### src/rtl/arb_pixel_fifo.sv
`default_nettype none
// ============================================================================
// Module   : arb_pixel_fifo
// Brief    : Tagged first-word-fall-through FIFO between the two-slave arbiter
//            and the processing engine, with overflow/drop diagnostics.
// Revision : 1.0 - initial release
// ============================================================================
module arb_pixel_fifo #(
    parameter int DW       = 32,
    parameter int DEPTH    = 16,
    parameter int AF_LEVEL = DEPTH - 2
) (
    input  logic                       clk,
    input  logic                       rst,
    input  logic                       flush,
    input  logic                       wr_valid,
    input  logic [DW-1:0]              wr_data,
    input  logic [1:0]                 wr_mode,
    input  logic                       wr_src,
    input  logic                       wr_proc_val,
    output logic                       fifo_full,
    output logic                       fifo_almost_full,
    output logic                       fifo_empty,
    output logic [$clog2(DEPTH):0]     fifo_count,
    output logic                       rd_valid,
    input  logic                       rd_ready,
    output logic [DW-1:0]              rd_data,
    output logic [1:0]                 rd_mode,
    output logic                       rd_src,
    output logic                       rd_proc_val,
    output logic                       ovf_err,
    output logic [7:0]                 drop_cnt
);

    localparam int AW = $clog2(DEPTH);
    localparam int CW = AW + 1;
    localparam int EW = DW + 4;

    localparam logic [CW-1:0] c_depth    = CW'(DEPTH);
    localparam logic [CW-1:0] c_af_level = CW'(AF_LEVEL);

    logic [EW-1:0]  r_mem [DEPTH];
    logic [AW-1:0]  r_wr_ptr;
    logic [AW-1:0]  r_rd_ptr;
    logic [CW-1:0]  r_count;
    logic           r_full;
    logic           r_almost_full;
    logic           r_empty;
    logic [EW-1:0]  r_head;
    logic           r_ovf_err;
    logic [7:0]     r_drop_cnt;

    logic           w_wr_req;
    logic           w_accept;
    logic           w_reject;
    logic           w_fire;
    logic [CW-1:0]  w_count_nxt;
    logic [CW-1:0]  w_remain;
    logic [AW-1:0]  w_rd_ptr_nxt;
    logic [EW-1:0]  w_wr_entry;
    logic [EW-1:0]  w_head_nxt;

    // Mode 00 is the arbiter's idle encoding and never enters the FIFO.
    assign w_wr_req   = wr_valid && (wr_mode != 2'b00) && !flush;
    assign w_accept   = w_wr_req && !r_full;
    assign w_reject   = w_wr_req && r_full;
    assign w_fire     = !r_empty && rd_ready && !flush;
    assign w_wr_entry = {wr_proc_val, wr_src, wr_mode, wr_data};

    always_comb begin
        w_count_nxt = r_count;
        if (flush) begin
            w_count_nxt = '0;
        end else if (w_accept && !w_fire) begin
            w_count_nxt = r_count + 1'b1;
        end else if (w_fire && !w_accept) begin
            w_count_nxt = r_count - 1'b1;
        end
    end

    // The head register is preloaded with whatever will sit at rd_ptr after
    // this edge; when the surviving occupancy is zero that is the incoming
    // word itself, because it lands exactly at the new read pointer.
    assign w_rd_ptr_nxt = r_rd_ptr + AW'(w_fire);
    assign w_remain     = r_count - CW'(w_fire);
    assign w_head_nxt   = (w_remain == '0) ? w_wr_entry : r_mem[w_rd_ptr_nxt];

    always_ff @(posedge clk) begin
        if (w_accept && !rst) begin
            r_mem[r_wr_ptr] <= w_wr_entry;
        end
    end

    always_ff @(posedge clk) begin
        if (rst) begin
            r_wr_ptr      <= '0;
            r_rd_ptr      <= '0;
            r_count       <= '0;
            r_full        <= 1'b0;
            r_almost_full <= 1'b0;
            r_empty       <= 1'b1;
            r_head        <= '0;
        end else begin
            r_count       <= w_count_nxt;
            r_full        <= (w_count_nxt == c_depth);
            r_almost_full <= (w_count_nxt >= c_af_level);
            r_empty       <= (w_count_nxt == '0);
            if (flush) begin
                r_wr_ptr <= '0;
                r_rd_ptr <= '0;
            end else begin
                if (w_accept) begin
                    r_wr_ptr <= r_wr_ptr + 1'b1;
                end
                r_rd_ptr <= w_rd_ptr_nxt;
                // With nothing left the head keeps its last presented value.
                if (w_count_nxt != '0) begin
                    r_head <= w_head_nxt;
                end
            end
        end
    end

    // Diagnostics survive flush; only reset clears them.
    always_ff @(posedge clk) begin
        if (rst) begin
            r_ovf_err  <= 1'b0;
            r_drop_cnt <= '0;
        end else if (w_reject) begin
            r_ovf_err <= 1'b1;
            if (r_drop_cnt != 8'hFF) begin
                r_drop_cnt <= r_drop_cnt + 1'b1;
            end
        end
    end

    assign fifo_full        = r_full;
    assign fifo_almost_full = r_almost_full;
    assign fifo_empty       = r_empty;
    assign fifo_count       = r_count;
    assign rd_valid         = !r_empty;
    assign rd_data          = r_head[DW-1:0];
    assign rd_mode          = r_head[DW+1:DW];
    assign rd_src           = r_head[DW+2];
    assign rd_proc_val      = r_head[DW+3];
    assign ovf_err          = r_ovf_err;
    assign drop_cnt         = r_drop_cnt;

endmodule
`default_nettype wire

### config.mk
export PLATFORM = ihp-sg13g2
export DESIGN_NAME = arb_pixel_fifo
export DESIGN_NICKNAME = d
export VERILOG_FILES = /design/src/rtl/arb_pixel_fifo.sv
export SDC_FILE = /design/constraint.sdc
export NUM_CORES = 1
export LEC_CHECK = 0
export ABC_AREA = 1
export ABC_CLOCK_PERIOD_IN_PS = 2800
export BUFFER_PORTS_ARGS = -buffer_cell sg13g2_buf_4
export CAP_MARGIN = 20
export CORE_ASPECT_RATIO = 1.2
export CORE_MARGIN = 30
export CORE_UTILIZATION = 63
export DETAILED_ROUTE_END_ITERATION = 8
export PLACE_DENSITY = 0.84
export SYNTH_ARGS = -nofsm -noshare
export SYNTH_HDL_FRONTEND = slang
export SYNTH_SLANG_ARGS = --single-unit
### constraint.sdc
create_clock -name clk -period 2.8 [get_ports clk]
set_input_delay 0.28 -clock clk [delete_from_list [all_inputs] [get_ports clk]]
set_output_delay 0.28 -clock clk [all_outputs]
set_load 0.02 [all_outputs]
==> metrics.cfg, run 1 <==
[cts]
worstSkewPairLatency_ns=0.33
clock_sinks=637
postCtsHoldBufs=0
cts_resized=0
cts_buffers=97
cts_tree=built
htreeDepth=4
clockBufferDepth=3
clock-root-buffer=buf_16
cts_setup_buffers=0
clkTransAtPathRegs_ns=0.02

[critical_path]
cp-end-kind=register
path_max_fanout=8
crit_required_ns=3.01
worstSetupPathType=register to register
cp_data_arrival_time_ns=2.44
r2r_slack_ns=0.57
reg2reg_depth=15
start_kind=register

[sta]
worstMarginPinSlew_ns=0.530
drv_fanout=1
finalHoldViolations=0
tns_ns=0
finalCriticalPeriod_ns=2.23
fmax_ghz=0.449
rsz0062_at_grt=false
slew_viol_final=0
clock_skew_ns=0.00662
fin_crit_sh_pct=79.6
slew_headroom_pct=78.8
finalSetupViolations=0

[synthesis]
synthDistinctLibCells=31
ys.flop_type=dfrbpq_1
synth_area_um2=57800
synth.area.top_cells=dfrbpq_1, o21ai_1, nand2_1, nand2b_1, nand3_1
synth_top_area_share_pct=54.0
yosysWarnings=1
yosysMostFrequentCell=nand2_1
synth_commonest_cells=nand2_1, dfrbpq_1, o21ai_1, nand2b_1, nand3_1
syn_area_per_cell_um2=15.8
ys_seq_area_share_pct=54.0
synth_seq_cells=637
yosysTopAreaCell=dfrbpq_1
synth_cells=3662

[power_and_ir_drop]
irDropWorstVdd_uv=11400
pwr_density_cell_nw_per_um2=311
p_leak_nw=1800
finalPower_w=0.0213

[floorplanning]
initial_core_util_pct=63.7
core_um2=90800
fp.dieH_um=392
rows=87
tap_cells=0
dieArea_um2=132000
io_pins=95
die_w_um=336

[run_status]
status=complete, but fails checks
failed_checks=max-fanout violations

[finish]
regArea_um2=31200
insertedDiodeCount=0
final_nets=4712
fillerInstances=3959
layout-drive-gt1-share_pct=7.17
multi_input_comb_area_um2=22700
syn_to_final_growth_pct=18.5
fin_area_um2=68500

[detailed_routing]
vias=27473
vias_per_cell=5.88
finalWirelength_um=122000
antenna_left=0
wl_per_cell_um=26.1
drt_iter0_markers=1800
dr.pass1.iters=5
route.detailed.drc=0

[placement]
placed_area_um2=64100
gp_congestion=0.487
dp_hpwl_um=90100
numPortBuffers=94

[grt]
overflow=0
grt_pass1_vias=26903
grt_use_total_pct=11.9
grt_antenna_before_repair=0
grt_max_degree=17
grt_pass1_wl_um=188000

[hold_path]
hold_path_class=input pin to register
whs_path_depth=3

[run]
drv_cap=0

==> worst max-delay path: stages, from the launching register on <==
cell and delay (ns):
dfrbpq_1 0.20, nor3_2 0.22, nand3_1 0.17, nand2b_2 0.09, nand2_2 0.19, inv_4 0.16
buf_8 0.13, buf_1 0.22, buf_1 0.24, nand2b_1 0.10, nand3_1 0.05, nand3_1 0.08
nand3_1 0.06, nand2_1 0.10, nand2_1 0.06, nand2_1 0.04
==> cell families after synthesis <==
| family | share of synthesized area [%] |
|---|---|
| DFF | 54.0 |
| other | 0.0126 |
| buffers and inverters | 6.77 |
| AOI/OAI and AO/OA | 9.97 |
| and+or+nand+nor | 29.2 |
| xor gates and xnor gates | 0.0251 |
==> through the flow <==
step	hold slack (ns)	std cells	utilization [%]	worst slack [ns]
6_report	0.151	4670	75.5	0.572
5_1_grt	0.0989	4670	75.5	0.355
4_1_cts	0.0947	4670	75.5	0.594
3_5_place_dp	0.279	4572	70.6	0.446
3_3_place_gp	0.275	4572	70.6	0.487
2_1_floorplan	0.266	4298	-	1.18
==> per-layer routing <==
layer	up-vias	track usage [%]	routed length, µm
Metal4	4	0.401	7650
Metal1	13905	-	-
Metal5	-	0	28
Metal3	1079	18.2	52000
Metal2	12485	29.9	62000
==> power by group <==
part / internal (W) / switching (W) / total [W]
registers: 0.0126 / 0.0000820 / 0.0127
logic: 0.000312 / 0.000559 / 0.000872
clock network: 0.00506 / 0.00265 / 0.00771
==> layout make-up <==
type                       instances  area share [%]
inverter                          70           0.601
timing repair buffer             590            7.53
clock buffer                      98            6.46
multi-input combinational       2638            33.1
sequential                       637            45.6
tie                              637            6.75
==> cell usage in the layout (no fill, tap or decap), drive strengths merged <==
cell type,instances
nand2,784
buf,688
dfrbpq,637
tiehi,637
o21ai,623
nand2b,489
nand3,456
nor2,190
inv,70
nand3b,43
nor3,15
nor2b,13
a21oi,11
and2,8
nand4,2
nor4,1
xor2,1
a22oi,1
and3,1
==> flip-flops by register name (all words and copies together), names as in the netlist <==
| register | flops |
|---|---|
| r_mem | 576 |
| r_head | 36 |
| drop_cnt | 8 |
| fifo_count | 5 |
| r_rd_ptr | 4 |
| r_wr_ptr | 4 |
| fifo_almost_full | 1 |
| fifo_empty | 1 |
| fifo_full | 1 |
| ovf_err | 1 |
==> final timing paths <==
kind                startpoint      endpoint
setup reg to reg    fifo_empty     r_head[4]
setup / recovery    fifo_empty     r_head[4]
hold reg to reg   r_mem[2][31]  r_mem[2][31]
hold / removal     wr_data[11]  r_mem[1][11]
Note: power is estimated with default switching activity, not from simulation.
==> run 2: changes to the inputs <==
--- a/config.mk
+++ b/config.mk
@@ -6,14 +6,14 @@
 export NUM_CORES = 1
 export LEC_CHECK = 0
 export ABC_AREA = 1
-export ABC_CLOCK_PERIOD_IN_PS = 2800
+export ABC_CLOCK_PERIOD_IN_PS = 2100
 export BUFFER_PORTS_ARGS = -buffer_cell sg13g2_buf_4
 export CAP_MARGIN = 20
 export CORE_ASPECT_RATIO = 1.2
 export CORE_MARGIN = 30
-export CORE_UTILIZATION = 63
+export CORE_UTILIZATION = 61
 export DETAILED_ROUTE_END_ITERATION = 8
-export PLACE_DENSITY = 0.84
+export PLACE_DENSITY = 0.82
 export SYNTH_ARGS = -nofsm -noshare
 export SYNTH_HDL_FRONTEND = slang
 export SYNTH_SLANG_ARGS = --single-unit
==> constraint.sdc (replaced) <==
create_clock -name clk -period 2.1 [get_ports clk]
set_input_delay 0.21 -clock clk [delete_from_list [all_inputs] [get_ports clk]]
set_output_delay 0.21 -clock clk [all_outputs]
set_load 0.02 [all_outputs]
==> metrics.cfg, run 2 (synthesis gave the netlist of run 1 again) <==
[finish]
final_cell_mix=nand2_1, dfrbpq_1, tiehi, o21ai_1, nand2b_1
syn_to_final_growth_pct=20.8
final_nets=4778  ; +1.4%
layout-drive-gt1-share_pct=9.23  ; +2.1 points
insertedDiodeCount=0  ; unchanged
largest_reg_flops=576  ; unchanged
utilization_pct=74.0  ; -1.5 points
regMostFlops=r_mem
layout_commonest_cell=nand2_1

[detailed_routing]
wl_metal4_um=6540  ; -15%
route.detailed.drc=0  ; unchanged
vias_per_cell=5.78  ; -1.8%
dr.pass1.iters=5  ; unchanged
drt_iter0_markers=1740  ; -3.3%
metal2_length_um=62500  ; +0.67%
dr_wl_metal3_um=52900  ; +1.7%
vias=27371  ; -0.37%
finalWirelength_um=122000  ; +0.28%
antenna_left=0  ; unchanged
wl_per_cell_um=25.8  ; -1.1%

[critical_path]
path_max_fanout=8  ; unchanged
start_kind=register
r2r_slack_ns=0.15  ; -0.43 ns
crit_required_ns=2.31  ; -0.70 ns
cp_data_arrival_time_ns=2.16  ; -0.28 ns
reg2reg_depth=16  ; +1
worstSetupPathType=register to register
cp-end-kind=register

[grt]
grt_antenna_before_repair=0  ; unchanged
grt_max_degree=17  ; unchanged
grt_use_total_pct=11.5  ; -0.33 points
grt_pass1_wl_um=188000  ; about the same
overflow=0  ; unchanged
grt_pass1_vias=26906  ; +0.011%

[cts]
cts_tree=built
cts_buffers=97  ; unchanged
clock-root-buffer=buf_16
worstSkewPairLatency_ns=0.33  ; about the same
clock_sinks=637  ; unchanged
clockBufferDepth=3  ; unchanged
htreeDepth=4  ; unchanged
clkTransAtPathRegs_ns=0.02  ; about the same

[sta]
worstMarginPinSlew_ns=0.339  ; -0.191 ns
slew_viol_final=0  ; unchanged
finalSetupViolations=0  ; unchanged
finalHoldViolations=0  ; unchanged
drv_fanout=1  ; unchanged
finalCriticalPeriod_ns=1.95  ; -0.274 ns
fmax_ghz=0.512  ; +14%
fin_crit_sh_pct=93.0  ; +13 points
fin_ws_ns=0.146  ; -0.426 ns
clock_skew_ns=0.00722  ; +0.000599 ns
slew_headroom_pct=86.5  ; +7.6 points
rsz0062_at_grt=false

[floorplanning]
core_um2=94300  ; +3.9%
die_w_um=341  ; +1.3%
io_pins=95  ; unchanged
fp.dieH_um=397  ; +1.4%
dieArea_um2=135000  ; +2.7%
tap_cells=0  ; unchanged
initial_core_util_pct=61.3  ; -2.4 points
rows=89  ; +2.3%

[placement]
dp_hpwl_um=91000  ; +1.1%
gp_congestion=0.497  ; +2.0%
numPortBuffers=94  ; unchanged
preCtsSetupSlack_ns=-0.110  ; -0.556 ns

[hold_path]
hold_path_class=input pin to register
whs_path_depth=3  ; unchanged

[run_status]
status=complete, but fails checks
failed_checks=max-fanout violations

[power_and_ir_drop]
pwr_density_cell_nw_per_um2=407  ; +31%
finalPower_w=0.0284  ; +33%
irDropWorstVdd_uv=10600  ; -7.1%
p_leak_nw=1970  ; +9.6%

[run]
drv_cap=0  ; unchanged

-- run 2: cell types whose count changed in the layout (fill, tap and decap cells not counted), sizes merged --
cell,change
buf,+66
-- run 2: stage by stage --
| step | cell area [µm²] | TNS (ns) | hold slack, ns | std cells |
|---|---|---|---|---|
| 6_report | 69800 | 0 | 0.0955 | 4736 |
| 5_1_grt | 69800 | 0 | 0.0429 | 4736 |
| 4_1_cts | 69700 | 0 | 0.0308 | 4733 |
| 3_5_place_dp | 65300 | -0.691 | 0.278 | 4634 |
| 3_3_place_gp | 65300 | -0.00635 | 0.273 | 4634 |
| 2_1_floorplan | 62400 | 0 | 0.266 | 4298 |
-- run 2: per-layer routing --
metal | global-route usage [%] | vias up | share of wire, %
Metal5 | 0 | - | 0.16
Metal4 | 0.512 | 25 | 5.4
Metal3 | 18.2 | 914 | 43
Metal2 | 28.4 | 12391 | 51
Metal1 | - | 14041 | -
-- run 2: layout make-up --
class,count,area (µm²)
Clock buffer,98,4420
Fill cell,4171,24500
Inverter,70,412
Multi-Input combinational cell,2638,22700
Sequential cell,637,31200
Tie cell,637,4620
Timing Repair Buffer,656,6460
-- run 2: worst paths after layout --
kind / startpoint / to
max: fifo_empty / r_head[5]
min: wr_data[25] / r_mem[5][25]
max reg2reg: fifo_empty / r_head[5]
min reg2reg: r_mem[3][7] / r_mem[3][7]
-- run 2: power by group --
group | switching (W) | internal (W)
sequential | 0.000108 | 0.0168
clock | 0.00353 | 0.00674
combinational | 0.000749 | 0.000435
total | 0.00439 | 0.0240
-- run 2: critical path: stages (launching register included) --
cell      delay [ns]
dfrbpq_1        0.20
nor3_2          0.11
buf_8           0.12
nand2_1         0.08
nand2b_1        0.05
nand2_1         0.25
buf_8           0.19
buf_1           0.13
buf_8           0.11
o21ai_1         0.11
o21ai_1         0.09
nor2_1          0.07
nor2_1          0.06
nor2_1          0.09
nand2_1         0.09
nand2_1         0.05
nand2_1         0.05
-- run 2: repair_timing --
action	4_1_cts	5_1_grt
resized for setup	0	0
setup endpoints to repair	2	23
hold buffers	0	0
setup buffers	1	3
pin swaps	1	2
==> run 3: changes to the inputs <==
--- a/config.mk
+++ b/config.mk
@@ -13,6 +13,7 @@
 export CORE_MARGIN = 30
 export CORE_UTILIZATION = 61
 export DETAILED_ROUTE_END_ITERATION = 8
+export GPL_TIMING_DRIVEN = 0
 export PLACE_DENSITY = 0.82
 export SYNTH_ARGS = -nofsm -noshare
 export SYNTH_HDL_FRONTEND = slang
==> constraint.sdc (replaced) <==
create_clock -name clk -period 2.1 [get_ports clk]
set_input_delay 0 -clock clk [delete_from_list [all_inputs] [get_ports clk]]
set_output_delay 0 -clock clk [all_outputs]
set_load 0.02 [all_outputs]
==> metrics.cfg, run 3 (synthesis gave the netlist of run 1 again) <==
[placement]
dp_hpwl_um=140000  ; +53%
numPortBuffers=92  ; -2.1%
dpl.cell_count=4692  ; +1.3%
gp_congestion=0.511  ; +2.8%
placed_area_um2=65900  ; +0.95%
preCtsSetupSlack_ns=-1.06  ; -0.954 ns

[hold_path]
hold_path_class=input pin to register

[critical_path]
worstSetupPathType=input pin to register
path_max_fanout=8  ; unchanged
crit_family=buffers and inverters
cp-end-kind=register
cpMaxStageDelayCell=dlygate4sd3_1
crit_buf_inv=9  ; +5
crit_top_cell=buf_8
crit_required_ns=2.31  ; about the same
cp_slowest_stage_delay_ns=0.39  ; +0.14 ns
crit_chain=dlygate4sd3_1, buf_8, nor3_2, buf_8, nand3_1, buf_1, nand2_2, buf_8, buf_8, buf_8, buf_4, buf_4, nand2b_1, nand3_1, nand3_1, nor2b_1, nor2_1, nand2_1, nand2_2, nand2_1
cp_data_arrival_time_ns=2.32  ; +0.16 ns
start_kind=input pin
r2r_slack_ns=0  ; -0.15 ns

[grt]
overflow=0  ; unchanged
grt_max_degree=17  ; unchanged
grt_pass1_vias=28858  ; +7.3%
grt_use_total_pct=16.3  ; +4.8 points
grt_antenna_before_repair=0  ; unchanged
grt_pass1_wl_um=243000  ; +30%

[finish]
regMostFlops=r_mem
final_cell_mix=nand2_1, tiehi, dfrbpq_1, o21ai_1, nand2b_1
layout-drive-gt1-share_pct=14.0  ; +4.8 points
syn_to_final_growth_pct=25.2
insertedDiodeCount=0  ; unchanged
fin_area_um2=72300  ; +3.7%
layout_commonest_cell=nand2_1
final_cells=4845  ; +2.3%
final_nets=4887  ; +2.3%
largest_reg_flops=576  ; unchanged

[sta]
finalSetupViolations=1  ; +1
slew_headroom_pct=83.7  ; -2.8 points
fmax_ghz=0.474  ; -7.4%
rsz0062_at_grt=true
hold_slack_ns=0.0690  ; -0.0265 ns
drv_fanout=1  ; unchanged
slew_viol_final=0  ; unchanged
finalCriticalPeriod_ns=2.11  ; +0.156 ns
clock_skew_ns=0.00810  ; +0.000875 ns
fin_ws_ns=-0.00939  ; -0.156 ns
worstMarginPinSlew_ns=0.409  ; +0.0705 ns
finalHoldViolations=0  ; unchanged
fin_crit_sh_pct=100  ; +7.4 points

[floorplanning]
fp.dieH_um=397  ; unchanged
rows=89  ; unchanged
initial_core_util_pct=61.3  ; unchanged
io_pins=95  ; unchanged
tap_cells=0  ; unchanged
core_um2=94300  ; unchanged
dieArea_um2=135000  ; unchanged
die_w_um=341  ; unchanged

[run_status]
failed_checks=max-fanout violations, negative setup slack
status=complete, but fails checks

[detailed_routing]
finalWirelength_um=175000  ; +43%
dr.pass1.iters=5  ; unchanged
vias=31184  ; +14%
wl_metal4_um=27600  ; +320%
drt_iter0_markers=3343  ; +92%
antenna_left=0  ; unchanged
route.detailed.drc=0  ; unchanged
dr_wl_metal3_um=70500  ; +33%
vias_per_cell=6.44  ; +11%
metal2_length_um=75400  ; +21%
wl_per_cell_um=36.1  ; +40%
routed.top_layer=Metal5

[cts]
clock-root-buffer=buf_16
clkTransAtPathRegs_ns=0.02  ; about the same
cts_tree=built
cts_buffers=97  ; unchanged
clock_sinks=637  ; unchanged
worstSkewPairLatency_ns=0.33  ; about the same
clockBufferDepth=3  ; unchanged
htreeDepth=4  ; unchanged

[power_and_ir_drop]
pwr_density_cell_nw_per_um2=399  ; -2.0%
finalPower_w=0.0288  ; +1.6%
irDropWorstVdd_uv=25000  ; +140%
p_leak_nw=1880  ; -4.6%

[run]
drv_cap=0  ; unchanged

run 3: cell count changes in the layout (fill, tap and decap cells not counted), sizes merged:
cell	before	now
dlygate4sd3	0	35
buf	754	828
run 3: routing by layer:
layer | global-route usage (%) | vias to the layer above
Metal3 | 23.9 | 2521
Metal5 | 0.321 | -
Metal2 | 38.8 | 14300
Metal1 | - | 14234
Metal4 | 4.06 | 129
run 3: layout make-up:
type / instances / area (µm²)
buffer: 314 / 3600
sequential: 637 / 31200
tie: 637 / 4620
multi-input combinational: 2638 / 22800
inverter: 70 / 423
timing repair buffer: 451 / 5280
clock buffer: 98 / 4420
fill: 3971 / 22000
run 3: tightest hold or removal path: stages:
cell     delay [ns]
buf_4          0.07
inv_1          0.19
o21ai_1        0.10
run 3: worst paths after layout:
check	to	cells after the start	startpoint
max	r_head[29]	20	flush
min	r_mem[13][32]	3	wr_mode[0]
max reg2reg	r_head[29]	18	fifo_empty
min reg2reg	r_mem[13][10]	2	r_mem[13][10]
run 3: what timing repair did:
action	4_1_cts	5_1_grt
setup buffers	9	14
hold buffers	35	0
pin swaps	18	30
resized for setup	134	142
endpoints found under the hold margin	162	0
setup endpoints to repair	236	275
run 3: stage by stage:
stage          utilization (%)   TNS, ns
6_report                  76.7  -0.00939
3_5_place_dp              69.9    -41.40
3_3_place_gp              67.6   -0.0348
5_1_grt                   76.7    -0.272
4_1_cts                   75.8         0
2_1_floorplan                -         0
run 3: report_power, final:
part,internal (W),switching (W)
Sequential,0.0168,0.000111
Clock,0.00674,0.00368
Combinational,0.000527,0.000950
